--- config.mk ---
export PLATFORM = asap7
export DESIGN_NAME = dmem_arbiter_flat
export DESIGN_NICKNAME = d
export VERILOG_FILES = /design/src/rtl/dmem_arbiter_pkg.sv /design/src/rtl/dmem_arbiter_if.sv /design/src/rtl/dmem_arb_age_cnt.sv /design/src/rtl/dmem_arbiter.sv /design/src/flat_wrapper.sv
export SDC_FILE = /design/constraint.sdc
export NUM_CORES = 1
export LEC_CHECK = 0
export ABC_CLOCK_PERIOD_IN_PS = 330
export BUFFER_PORTS_ARGS = -buffer_cell BUFx2_ASAP7_75t_R
export CORE_MARGIN = 1.2
export CORE_UTILIZATION = 45
export CORNER = BC
export CTS_CLUSTER_SIZE = 40
export DETAILED_ROUTE_END_ITERATION = 8
export PLACE_DENSITY = 0.74
export REMOVE_ABC_BUFFERS = 1
export SLEW_MARGIN = 30
export SYNTH_ARGS = -nofsm -noshare
export SYNTH_HDL_FRONTEND = slang
export SYNTH_SLANG_ARGS = --single-unit
--- constraint.sdc ---
# times in ps, capacitances in fF
create_clock -name clk -period 330 [get_ports clk]
set_input_delay 49.5 -clock clk [delete_from_list [all_inputs] [get_ports clk]]
set_output_delay 49.5 -clock clk [all_outputs]
set_load 1 [all_outputs]
--- src/rtl/dmem_arbiter_pkg.sv ---
// dmem_arbiter_pkg: shared state encodings and default widths for the data-memory arbiter
package dmem_arbiter_pkg;
    localparam int DMEM_DW = 32;
    localparam int DMEM_AW = 8;
    typedef enum logic [1:0] {
        IDLE   = 2'd0,
        P_ACC  = 2'd1,
        P_DONE = 2'd2,
        D_ACC  = 2'd3
    } arb_state_t;
endpackage

--- src/rtl/dmem_arbiter_if.sv ---
// dmem_arbiter_if: variable-latency req/ack data-memory port (master = arbiter, slave = memory)
interface dmem_arbiter_if
    import dmem_arbiter_pkg::*;
#(
    parameter int DW = DMEM_DW,
    parameter int AW = DMEM_AW
);
    logic          req;
    logic          we;
    logic [AW-1:0] addr;
    logic [DW-1:0] wdata;
    logic          ack;
    logic [DW-1:0] rdata;
    modport master (output req, we, addr, wdata, input ack, rdata);
    modport slave  (input req, we, addr, wdata, output ack, rdata);
endinterface

--- src/rtl/dmem_arb_age_cnt.sv ---
// dmem_arb_age_cnt: saturating count of consecutive cycles the DMA requester has waited
module dmem_arb_age_cnt #(
    parameter int MAX_WAIT = 8
) (
    input  logic                          clk,
    input  logic                          rst,
    input  logic                          inc,
    input  logic                          clr,
    output logic [$clog2(MAX_WAIT+1)-1:0] count,
    output logic                          sat
);
    localparam int CW = $clog2(MAX_WAIT + 1);

    assign sat = count == CW'(MAX_WAIT);

    // clear wins over increment; hold once saturated
    always_ff @(posedge clk or negedge rst) begin
        if (!rst) count <= '0;
        else if (clr) count <= '0;
        else if (inc && !sat) count <= count + 1'b1;
    end
endmodule

--- src/rtl/dmem_arbiter.sv ---
// dmem_arbiter: shares one data-memory port between the MEM stage and a DMA port; optional ack timeout via DMEM_ARB_TIMEOUT_EN
module dmem_arbiter
    import dmem_arbiter_pkg::*;
#(
    parameter int DW       = DMEM_DW,
    parameter int AW       = DMEM_AW,
    parameter int MAX_WAIT = 8
`ifdef DMEM_ARB_TIMEOUT_EN
    ,
    parameter int TIMEOUT  = 64
`endif
) (
    input  logic          clk,
    input  logic          rst,
    input  logic          pipe_rd,
    input  logic          pipe_wr,
    input  logic [AW-1:0] pipe_addr,
    input  logic [DW-1:0] pipe_wdata,
    output logic [DW-1:0] pipe_rdata,
    output logic          stall,
    input  logic          dma_req,
    input  logic          dma_we,
    input  logic [AW-1:0] dma_addr,
    input  logic [DW-1:0] dma_wdata,
    output logic          dma_gnt,
    output logic          dma_done,
    output logic [DW-1:0] dma_rdata,
    dmem_arbiter_if.master mem
`ifdef DMEM_ARB_TIMEOUT_EN
    ,
    output logic          err
`endif
);
    arb_state_t state;
    logic pipe_acc;
    logic dma_win;
    logic age_sat;
    logic [$clog2(MAX_WAIT+1)-1:0] age_unused;

    assign pipe_acc = pipe_rd | pipe_wr;
    assign dma_win  = dma_req & (age_sat | ~pipe_acc);
    // gated by rst so the pipeline is released the instant reset asserts
    assign stall    = rst & pipe_acc & (state != P_DONE);

    dmem_arb_age_cnt #(.MAX_WAIT(MAX_WAIT)) u_age (
        .clk   (clk),
        .rst   (rst),
        .inc   (dma_req & (state != D_ACC)),
        .clr   (~dma_req | ((state == IDLE) & dma_win)),
        .count (age_unused),
        .sat   (age_sat)
    );

`ifdef DMEM_ARB_TIMEOUT_EN
    localparam int TW = $clog2(TIMEOUT + 1);
    logic [TW-1:0] tcnt;
    logic t_exp;

    assign t_exp = tcnt == TW'(TIMEOUT - 1);

    // cycles spent waiting for ack in the current access
    always_ff @(posedge clk or negedge rst) begin
        if (!rst) tcnt <= '0;
        else tcnt <= (state == P_ACC || state == D_ACC) ? tcnt + 1'b1 : '0;
    end
`endif

    // arbitration FSM with registered memory-port and completion outputs
    always_ff @(posedge clk or negedge rst) begin
        if (!rst) begin
            state      <= IDLE;
            mem.req    <= 1'b0;
            mem.we     <= 1'b0;
            mem.addr   <= '0;
            mem.wdata  <= '0;
            dma_gnt    <= 1'b0;
            dma_done   <= 1'b0;
            pipe_rdata <= '0;
            dma_rdata  <= '0;
`ifdef DMEM_ARB_TIMEOUT_EN
            err        <= 1'b0;
`endif
        end else begin
            dma_done <= 1'b0;
            case (state)
                IDLE: begin
                    if (dma_win) begin
                        state     <= D_ACC;
                        mem.req   <= 1'b1;
                        mem.we    <= dma_we;
                        mem.addr  <= dma_addr;
                        mem.wdata <= dma_wdata;
                        dma_gnt   <= 1'b1;
                    end else if (pipe_acc) begin
                        state     <= P_ACC;
                        mem.req   <= 1'b1;
                        mem.we    <= pipe_wr;
                        mem.addr  <= pipe_addr;
                        mem.wdata <= pipe_wdata;
                    end
                end
                P_ACC: begin
                    if (mem.ack) begin
                        mem.req <= 1'b0;
                        if (!mem.we) pipe_rdata <= mem.rdata;
                        state <= P_DONE;
                    end
`ifdef DMEM_ARB_TIMEOUT_EN
                    else if (t_exp) begin
                        mem.req    <= 1'b0;
                        pipe_rdata <= '0;
                        err        <= 1'b1;
                        state      <= P_DONE;
                    end
`endif
                end
                P_DONE: state <= IDLE;
                D_ACC: begin
                    if (mem.ack) begin
                        mem.req  <= 1'b0;
                        dma_gnt  <= 1'b0;
                        dma_done <= 1'b1;
                        if (!mem.we) dma_rdata <= mem.rdata;
                        state <= IDLE;
                    end
`ifdef DMEM_ARB_TIMEOUT_EN
                    else if (t_exp) begin
                        mem.req   <= 1'b0;
                        dma_gnt   <= 1'b0;
                        dma_done  <= 1'b1;
                        dma_rdata <= '0;
                        err       <= 1'b1;
                        state     <= IDLE;
                    end
`endif
                end
                default: state <= IDLE;
            endcase
        end
    end
endmodule

--- src/flat_wrapper.sv ---
// flat-port wrapper written by rule: the top's interface ports become plain ports
module dmem_arbiter_flat import dmem_arbiter_pkg::*;
#(
    parameter int DW       = DMEM_DW,
    parameter int AW       = DMEM_AW,
    parameter int MAX_WAIT = 8

)
  (clk, rst, pipe_rd, pipe_wr, pipe_addr, pipe_wdata, pipe_rdata, stall, dma_req, dma_we, dma_addr, dma_wdata, dma_gnt, dma_done, dma_rdata, mem_req, mem_we, mem_addr, mem_wdata, mem_ack, mem_rdata);
  dmem_arbiter_if #(.DW(DW), .AW(AW)) mem_i ();
  input  logic clk;
  input  logic rst;
  input  logic pipe_rd;
  input  logic pipe_wr;
  input  logic [AW-1:0] pipe_addr;
  input  logic [DW-1:0] pipe_wdata;
  output logic [DW-1:0] pipe_rdata;
  output logic stall;
  input  logic dma_req;
  input  logic dma_we;
  input  logic [AW-1:0] dma_addr;
  input  logic [DW-1:0] dma_wdata;
  output logic dma_gnt;
  output logic dma_done;
  output logic [DW-1:0] dma_rdata;
  output wire logic [$bits(mem_i.req)-1:0] mem_req;
  output wire logic [$bits(mem_i.we)-1:0] mem_we;
  output wire logic [$bits(mem_i.addr)-1:0] mem_addr;
  output wire logic [$bits(mem_i.wdata)-1:0] mem_wdata;
  input wire logic [$bits(mem_i.ack)-1:0] mem_ack;
  input wire logic [$bits(mem_i.rdata)-1:0] mem_rdata;
  assign mem_req = mem_i.req;
  assign mem_we = mem_i.we;
  assign mem_addr = mem_i.addr;
  assign mem_wdata = mem_i.wdata;
  assign mem_i.ack = mem_ack;
  assign mem_i.rdata = mem_rdata;
  dmem_arbiter #(.DW(DW), .AW(AW), .MAX_WAIT(MAX_WAIT)) u_core (.clk(clk), .rst(rst), .pipe_rd(pipe_rd), .pipe_wr(pipe_wr), .pipe_addr(pipe_addr), .pipe_wdata(pipe_wdata), .pipe_rdata(pipe_rdata), .stall(stall), .dma_req(dma_req), .dma_we(dma_we), .dma_addr(dma_addr), .dma_wdata(dma_wdata), .dma_gnt(dma_gnt), .dma_done(dma_done), .dma_rdata(dma_rdata), .mem(mem_i));
endmodule
--- asap7_excerpts/config.mk ---
# Some lines of asap7/config.mk
# A value set with ?= is a default, which the design's own settings replace.
export DONT_USE_CELLS          = *x1p*_ASAP7* *xp*_ASAP7*
export DONT_USE_CELLS          += SDF* ICG*
export MIN_ROUTING_LAYER       ?= M2
export MIN_CLK_ROUTING_LAYER   ?= M4
export MAX_ROUTING_LAYER       ?= M7
--- asap7_excerpts/tech.lef ---
# Some lines of asap7/lef/asap7_tech_1x_201209.lef
LAYER M2
  TYPE ROUTING ;
  DIRECTION HORIZONTAL ;
  WIDTH 0.018 ;
  PITCH 0.045 0.036 ;
END M2
LAYER M3
  TYPE ROUTING ;
  DIRECTION VERTICAL ;
  PITCH 0.036 ;
  WIDTH 0.018 ;
END M3
LAYER M4
  TYPE ROUTING ;
  DIRECTION HORIZONTAL ;
  PITCH 0.048 ;
  WIDTH 0.024 ;
END M4
LAYER M5
  TYPE ROUTING ;
  DIRECTION VERTICAL ;
  PITCH 0.048 ;
  WIDTH 0.024 ;
END M5
LAYER M6
  TYPE ROUTING ;
  DIRECTION HORIZONTAL ;
  PITCH 0.064 ;
  WIDTH 0.032 ;
END M6
LAYER M7
  TYPE ROUTING ;
  DIRECTION VERTICAL ;
  PITCH 0.064 ;
  WIDTH 0.032 ;
  TYPE ROUTING ;
  DIRECTION VERTICAL ;
END M7
# Some lines of asap7/lef/asap7sc7p5t_28_R_1x_220121a.lef
SITE asap7sc7p5t
  CLASS CORE ;
  SIZE 0.054 BY 0.270 ;
END asap7sc7p5t
--- asap7_excerpts/setRC.tcl ---
# Some lines of asap7/setRC.tcl
# Resistance in kohm and capacitance in fF, per um of wire. Final timing uses extracted values instead.
set_layer_rc -layer M2 -resistance 4.62311E-02 -capacitance 1.84542E-01
set_layer_rc -layer M3 -resistance 3.63251E-02 -capacitance 1.53955E-01
set_layer_rc -layer M4 -resistance 2.03083E-02 -capacitance 1.89434E-01
set_layer_rc -layer M5 -resistance 1.93005E-02 -capacitance 1.71593E-01
set_layer_rc -layer M6 -resistance 1.18619E-02 -capacitance 1.76146E-01
set_layer_rc -layer M7 -resistance 1.25311E-02 -capacitance 1.47030E-01
set_wire_rc -signal -resistance 3.23151E-02 -capacitance 1.73323E-01
set_wire_rc -clock -resistance 5.13971E-02 -capacitance 1.44549E-01
--- asap7_excerpts/cells.lib ---
/* Parts of the Liberty data used for synthesis and timing (excerpt, values as in the source).
   Cells: for some kinds of gate, the type with the most instances after synthesis. It also covers
   part of the worst setup path after layout. Some of that path's arcs have their delay table, with
   only the index points near the path's slews and loads. Further tables are examples, with their
   first few index points only. Units and nominal conditions, the same in each file, are given once.
   Other cells, attributes and tables are omitted. */
/* asap7/lib/NLDM/asap7sc7p5t_AO_RVT_FF_nldm_211120.lib.gz */
library (asap7sc7p5t_AO_RVT_FF_nldm_211120) {
  delay_model : table_lookup;
  capacitive_load_unit (1,ff);
  leakage_power_unit : "1pW";
  time_unit : "1ps";
  voltage_unit : "1V";
  nom_temperature : 0;
  nom_voltage : 0.77;
  operating_conditions (PVT_0P77V_0C) {
    process : 1;
    temperature : 0;
    voltage : 0.77;
  }
  cell (AO21x1_ASAP7_75t_R) {
    area : 0.08748;
    leakage_power () {
      value : 82.0151;
    }
    pin (Y) {
      direction : output;
      function : "(A1 * A2) + (B)";
    }
    pin (A1) {
      direction : input;
      capacitance : 0.620008;
    }
    pin (A2) {
      direction : input;
      capacitance : 0.634173;
    }
    pin (B) {
      direction : input;
      capacitance : 0.634463;
    }
  }
}
/* asap7/lib/NLDM/asap7sc7p5t_INVBUF_RVT_FF_nldm_220122.lib.gz */
library (asap7sc7p5t_INVBUF_RVT_FF_nldm_211120) {
  lu_table_template (delay_template_7x7_x1) {
    variable_1 : input_net_transition;
    variable_2 : total_output_net_capacitance;
  }
  cell (BUFx2_ASAP7_75t_R) {
    area : 0.0729;
    pin (Y) {
      direction : output;
      function : "A";
      timing () {
        related_pin : "A";
        timing_sense : positive_unate;
        timing_type : combinational;
        cell_fall (delay_template_7x7_x1) {
          index_1 ("5, 10, 20");
          index_2 ("1.44, 2.88, 5.76");
          values ( \
            "13.3951, 15.6055, 19.421", \
            "15.033, 17.2451, 21.0313", \
            "18.1586, 20.3794, 24.1683" \
          );
        }
      }
    }
    pin (A) {
      direction : input;
      capacitance : 0.577042;
    }
  }
  cell (INVx1_ASAP7_75t_R) {
    area : 0.04374;
    leakage_power () {
      value : 32.6162;
    }
    pin (Y) {
      direction : output;
      function : "!A";
    }
    pin (A) {
      direction : input;
      capacitance : 0.683716;
    }
  }
  cell (INVx2_ASAP7_75t_R) {
    area : 0.05832;
    pin (Y) {
      direction : output;
      function : "!A";
      timing () {
        related_pin : "A";
        timing_sense : negative_unate;
        timing_type : combinational;
        cell_fall (delay_template_7x7_x1) {
          index_1 ("40, 80");
          index_2 ("2.88, 5.76");
          values ( \
            "12.6278, 18.3764", \
            "15.9492, 23.5895" \
          );
        }
      }
    }
    pin (A) {
      direction : input;
      capacitance : 1.32045;
    }
  }
}
/* asap7/lib/NLDM/asap7sc7p5t_OA_RVT_FF_nldm_211120.lib.gz */
library (asap7sc7p5t_OA_RVT_FF_nldm_211120) {
  lu_table_template (delay_template_7x7_x1) {
    variable_1 : input_net_transition;
    variable_2 : total_output_net_capacitance;
  }
  cell (OA211x2_ASAP7_75t_R) {
    area : 0.11664;
    pin (Y) {
      direction : output;
      function : "(A1 * B * C) + (A2 * B * C)";
      timing () {
        related_pin : "A2";
        timing_sense : positive_unate;
        timing_type : combinational;
        cell_fall (delay_template_7x7_x1) {
          index_1 ("20, 40, 80");
          index_2 ("1.44, 2.88");
          values ( \
            "26.6167, 29.4031", \
            "32.2548, 35.0184", \
            "40.6716, 43.6046" \
          );
        }
      }
    }
    pin (A1) {
      direction : input;
      capacitance : 0.541166;
    }
    pin (A2) {
      direction : input;
      capacitance : 0.570419;
    }
    pin (B) {
      direction : input;
      capacitance : 0.437017;
    }
    pin (C) {
      direction : input;
      capacitance : 0.447261;
    }
  }
}
/* asap7/lib/NLDM/asap7sc7p5t_SIMPLE_RVT_FF_nldm_211120.lib.gz */
library (asap7sc7p5t_SIMPLE_RVT_FF_nldm_250407) {
  cell (NOR2x1_ASAP7_75t_R) {
    area : 0.08748;
    cell_leakage_power : 45.8729;
    leakage_power () {
      value : 45.8729;
    }
    pin (Y) {
      direction : output;
      function : "(!A * !B)";
    }
    pin (A) {
      direction : input;
      capacitance : 1.08944;
    }
    pin (B) {
      direction : input;
      capacitance : 1.10419;
    }
  }
}
/* asap7/lib/NLDM/asap7sc7p5t_SEQ_RVT_FF_nldm_220123.lib */
library (asap7sc7p5t_SEQ_RVT_FF_nldm_220123) {
  lu_table_template (delay_template_7x7) {
    variable_1 : input_net_transition;
    variable_2 : total_output_net_capacitance;
  }
  power_lut_template (passive_power_template_7x1) {
    variable_1 : input_transition_time;
  }
  cell (DFFASRHQNx1_ASAP7_75t_R) {
    area : 0.37908;
    leakage_power () {
      value : 190.671;
    }
    pin (QN) {
      direction : output;
      function : "IQN";
      timing () {
        related_pin : "CLK";
        timing_sense : non_unate;
        timing_type : rising_edge;
        cell_rise (delay_template_7x7) {
          index_1 ("5, 10, 20");
          index_2 ("5.76, 11.52, 23.04");
          values ( \
            "55.9834, 72.4464, 103.23", \
            "57.5094, 74.0094, 104.727", \
            "60.2201, 76.7139, 107.432" \
          );
        }
      }
    }
    pin (CLK) {
      direction : input;
      capacitance : 0.503152;
      internal_power () {
        when : "(!D * !RESETN * !SETN * !QN)";
        rise_power (passive_power_template_7x1) {
          index_1 ("5, 10, 20");
          values ( \
            "0.3345, 0.32966, 0.324972" \
          );
        }
      }
    }
    pin (D) {
      direction : input;
      capacitance : 0.623429;
    }
    pin (RESETN) {
      direction : input;
      capacitance : 0.802909;
    }
    pin (SETN) {
      direction : input;
      capacitance : 1.16446;
    }
    ff (IQN,IQNN) {
      clear : "!SETN";
      clocked_on : "CLK";
      next_state : "!D";
      preset : "!RESETN";
    }
  }
}
Word-level counts from Yosys, hierarchy flattened. Cells that the tools add are included.

Bits in registers: 114. Bits in latches: 0. RAM bits: 0. ROM bits: 0. Input port bits: 119. Output and inout port bits: 109. Logic and storage cells: 68. Memories: 0.

$add $sub $neg: 1. Multiply operators: 0. Divide/modulo/power cells: 0. Order comparisons: 0. Equality and inequality tests: 11. Shift-type cells: 0. Multiplexer cells: 21. Bitwise logic cells: 11. Reductions and logical operators: 14.

Operators with widths (count): $mux W32 (2); $mux W8 (2); $reduce_and A3 Y1 (5); $mux W1 (8); $mux W2 (4); $mux W4 (2); $ne A2 B2 Y1 const B (4); $pmux W2 S4 (1); $reduce_bool A2 Y1 (4); $and A1 B1 Y1 (5); $add A4 B1 Y4 const B (1); $eq A2 B2 Y1 const B (2); $eq A4 B4 Y1 const B (1); $ne A2 B1 Y1 const B (2); $pmux W1 S2 (2); $ne A3 B1 Y1 const B (1); $not A1 Y1 (3); $or A1 B1 Y1 (3); $eq A2 B1 Y1 const B (1); $logic_not A2 Y1 (1); $reduce_and A2 Y1 (1); $reduce_or A2 Y1 (1); $logic_and A1 B1 Y1 (1); $logic_not A1 Y1 (1).

Longest topological paths before layout.
Word-level depth: 7. Mapped depth: 7. Mapped depth without buffers: 4.

By module. From an unflattened synthesis, not the netlist that was laid out.

Cell total of the unflattened synthesis: 559. Area, all modules: 83.937 um^2.

Modules (own cells, without submodules): dmem_arbiter (times used 1, cells an instance 533, area each 80.438 um^2, seq. area each 41.699 um^2); dmem_arb_age_cnt (times used 1, cells an instance 26, area each 3.499 um^2, seq. area each 1.516 um^2).

Worst setup path after synthesis. OpenSTA, ideal clock, no wires.

Path kind: flip-flop to flip-flop. Start point: register u_core.u_age.count[1]. End point: register u_core.mem.wdata[22] (netlist name). Setup time: 8.5 ps. Arrival: 168.6 ps. Data required time: 321.5 ps. Slack: 152.9 ps. Cell stages (with the launch flop): 7. Path buffers: 2. Period minus slack after synthesis: 177.1 ps. Cell sequence: DFFASRHQNx1 > AND2x4 > AO32x1 > BUFx6f > NAND2x1 > BUFx4f > AOI221x1.

Word-level cells in the longest chain between the ends: 5. Elaborated cells between the ends (all ways): 6. Those cells by class: eq/ne: 1; mux: 1; bitwise: 2; reduce/logical: 2.

RTL lines: start, declared (line dmem_arb_age_cnt.sv:9) `output logic [$clog2(MAX_WAIT+1)-1:0] count,`; start signal, assigned (line dmem_arb_age_cnt.sv:20) `else if (inc && !sat) count <= count + 1'b1;`; $eq A4 B4 Y1 (*) (line dmem_arb_age_cnt.sv:14) `assign sat = count == CW'(MAX_WAIT);`; $or A1 B1 Y1 (*) (line dmem_arbiter.sv:41) `assign dma_win = dma_req & (age_sat | ~pipe_acc);`; $and A1 B1 Y1 (*) (line dmem_arbiter.sv:41); $reduce_bool A2 Y1 (no source line); $reduce_and A2 Y1 (no source line).

Every way passes the cells marked *; elsewhere a longest branch is shown, timed or not. A chain may end at the register's enable or synchronous reset.

Worst setup path after layout.
Start point: register u_core.state[0]. End point: output port stall.

Word-level cells in the longest chain between the ends: 2.

RTL lines: start, declared (line dmem_arbiter.sv:34) `arb_state_t state;`; start signal, assigned (line dmem_arbiter.sv:71) `state <= IDLE;`; start signal, assigned (line dmem_arbiter.sv:88) `state <= D_ACC;`; start signal, assigned (line dmem_arbiter.sv:95) `state <= P_ACC;`; $ne A2 B2 Y1 (line dmem_arbiter.sv:43) `assign stall = rst & pipe_acc & (state != P_DONE);`; $and A1 B1 Y1 (line dmem_arbiter.sv:43); end, declared (line flat_wrapper.sv:18) `output logic stall;`.

Every way passes these cells.

Cells and area after synthesis, for the excerpt's cell types.
Cells by type: INVx1 (count 155, area 6.780 um^2); DFFASRHQNx1 (count 114, area 43.215 um^2); NOR2x1 (count 104, area 9.098 um^2); AO21x1 (count 67, area 5.861 um^2); BUFx2 (count 19, area 1.385 um^2); OA211x2 (count 2, area 0.233 um^2); INVx2 (count 1, area 0.058 um^2); types not in the excerpt (24) (count 139, area 19.187 um^2); total (count 601, area 85.818 um^2).

Cell delays on the worst setup path of the routed design. Loads are pin plus wire capacitance. Wire resistance can move a delay away from a plain table lookup.

Path kind: flip-flop to output port. Launch clock arrival: 60.1 ps.

Arcs: DFFASRHQNx1 (timing arc CLK to QN, edges rise to rise, wire delay to the input 0.0 ps, slew at the input 10.4 ps, output load 8.78 fF, arc delay 65.6 ps, arrival at the output 125.7 ps); INVx2 (timing arc A to Y, edges rise to fall, wire delay to the input 1.2 ps, slew at the input 63.5 ps, output load 4.85 fF, arc delay 19.0 ps, arrival at the output 145.9 ps); OA211x2 (timing arc A2 to Y, edges fall to fall, wire delay to the input 0.4 ps, slew at the input 26.8 ps, output load 0.71 fF, arc delay 27.1 ps, arrival at the output 173.4 ps); BUFx2 (timing arc A to Y, edges fall to fall, wire delay to the input 0.1 ps, slew at the input 9.3 ps, output load 1.19 fF, arc delay 14.4 ps, arrival at the output 187.9 ps).

Arrival: 188.0 ps. Data required time: 280.5 ps. Slack: 92.5 ps.

==> results.cfg <==
[outcome]
status = completed

[min_path]
min_path_type = in -> async

[clocking]
cts_tree = done
cts_buffers = 17
clockRootBuffer = BUFx4
cts_post_setup_buffers_inserted = 0
clk_path_buf_depth = 2
clock_latency_ps = 60
clock_sinks = 114
path_clk_slew_ps = 10
h-tree-depth = 4

[yosys]
synth_top_area_frac = 0.5036
synth-seq-cells = 114
synth.distinct_cells = 31
yosysSeqAreaShare = 0.5036
yosys.area.top_type = DFFASRHQNx1
synth_cells = 601
ys_top_cells_by_area = DFFASRHQNx1 50%, NOR2x1 11%, AOI221x1 9.5%, INVx1 7.9%, AO21x1 6.8%
syn_area_per_cell_um2 = 0.1428
ys.warnings.count = 1
synth_area_um2 = 85.82
async_flop_share = 1.000
synth_ff_type = DFFASRHQNx1

[final_layout]
final_common_cell = BUFx2
layout-drive-gt1-share = 0.3087
final_cell_mix = 232 x BUFx2, 155 x INVx1, 114 x DFFASRHQNx1, 114 x TIEHIx1, 104 x NOR2x1
finalInstanceArea_um2 = 113.3
fin_nets = 1052
num_antenna_cells = 0
fill_cells = 987
synthToLayoutAreaGrowth_pct = 31.97

[setup_path]
crit_slowest_cell = DFFASRHQNx1
crit_chain = INVx2, OA211x2, BUFx2
startpoint_type = flip-flop
cp-end-kind = primary output
r2r-start = u_core.state[0]
critPathMaxFanout = 7
worstSetupPathType = reg -> out
r2r_end = u_core.pipe_rdata[2]
crit_required_ps = 281
reg2regPathDepth = 5
cp-startpoint = u_core.state[0]
max_stage_delay_ps = 66
r2r_slack_ps = 93
cp.arrival_ps = 188

[sta]
rsz0062_at_grt = false
period_minus_slack_ps = 237.5
hold_ws_ps = 1.776
layout_setup_ws_ps = 92.52
slew_violations = 0
min_period_over_period = 0.7196
setup_violations = 0
slew_headroom = 0.6245
fmax_mhz = 4211
final_hold_viol_count = 0
fin_skew_ps = 3.205
tightest_slew_ps = 120.2

[floorplan]
start_util = 0.4635
fp-row-count = 50
die_area_um2 = 262.7
ios = 228
core_area_um2 = 185.2
die_x_um = 16.21
dieHeight_um = 16.21

[pwr]
peakVddDrop_mv = 5.974
power_density_nw_per_um2 = 26110
power_leakage_nw = 49.32
total_power_mw = 2.957

[detailed_routing]
vias = 6426
drc = 0
ant_nets = 0
vias_per_cell = 6.143
post_drt_wl_per_cell_um = 1.928
drtPass1Iterations = 3
drt_wl_total_um = 2017
drt_iter0_markers = 110

[placement]
place_congestion = 0.5678
preCtsSetupSlack_ps = 102.6
hpwl_um = 1473
portBuffers = 227
place_area_um2 = 107.1

[global_routing]
first_global_vias = 6006
gr-usage-m2 = 0.2118
busiest_layer = M2
use_m4 = 0.07220
grtUsagem3 = 0.1516
overflow = 0
grt_pass1_wl_um = 3132
grt_usage = 0.09267
grt_max_degree = 115

[flow_run]
drv_cap = 0
synth_stat cells, types with 4 or more instances:
cell type / count
BUFx4f: 13
DFFASRHQNx1: 114
AO21x1: 67
AND4x1: 42
AOI221x1: 40
INVx1: 155
NAND2x1: 6
BUFx3: 5
AND3x1: 4
BUFx2: 19
NOR2x1: 104
worst max-delay path, delay by kind of cell, from the launching register on:
family | cells | cell delay [ps]
buffers and inverters | 2 | 33
AOI/OAI and AO/OA | 1 | 27
DFF | 1 | 66
flip-flops by register name, indices dropped and copies added, names as in the netlist:
name,cells
u_core.state,2
u_core.mem.wdata,32
u_core.pipe_rdata,32
u_core.dma_rdata,32
u_core.mem.addr,8
u_core.mem.req,1
u_core.dma_gnt,1
u_core.dma_done,1
u_core.mem.we,1
u_core.u_age.count,4
per-stage QoR:
| step | TNS [ps] | util | std cells |
|---|---|---|---|
| after floorplan | -1988 | - | 671 |
| after global placement | 0 | 0.5784 | 1010 |
| after detailed placement | 0 | 0.5784 | 1010 |
| after CTS | 0 | 0.6087 | 1042 |
| after global routing | 0 | 0.6117 | 1046 |
| final | 0 | 0.6117 | 1046 |
kinds of logic after synthesis:
kind of cell           count (synthesis)  synth area share
buffers and inverters                199            0.1329
other                                  1         0.0005097
AND/OR/NAND/NOR                      168            0.1806
flip-flops                           114            0.5036
AO/OA/AOI/OAI                        118            0.1806
XOR/XNOR                               1          0.001869
routing by layer:
layer  up-vias  part of all wire  wire length (um)
M6           0                 0                 0
M3         525              0.40               814
M4          89              0.19               379
M2        3343              0.37               739
M5           0             0.041                83
M1        2469                 -                 -
M7           -                 0                 0
layout make-up:
class	instances	area, um^2	area share
clock buffers	27	5.205	0.04596
clock inverters	5	0.4082	0.003605
inverters	156	6.838	0.06038
multi-input cells	287	31.32	0.2765
flip-flops and latches	114	43.22	0.3816
well taps	100	2.916	0.02575
tie cells	114	4.986	0.04403
repair buffers	243	18.37	0.1622
power breakdown:
part / leakage (nW) / switching (mW) / internal, mW
registers: 13.5 / 0.212 / 0.913
clock network: 5.19 / 0.224 / 0.443
logic: 30.6 / 0.573 / 0.592
worst max-delay path by stage:
stage	slack (ps)	to
finish	93	stall
global route	85	u_core.pipe_rdata[2]
CTS	92	stall
detailed placement	103	u_core.mem.addr[0]
global placement	107	u_core.pipe_rdata[2]
floorplan	-49	u_core.mem.addr[0]
what timing repair did:
| item | CTS | global route |
|---|---|---|
| resized for setup | 0 | 0 |
| hold buffers | 0 | 3 |
| endpoints found under the hold margin | 0 | 4 |
Power figures use the tool's default switching activity.
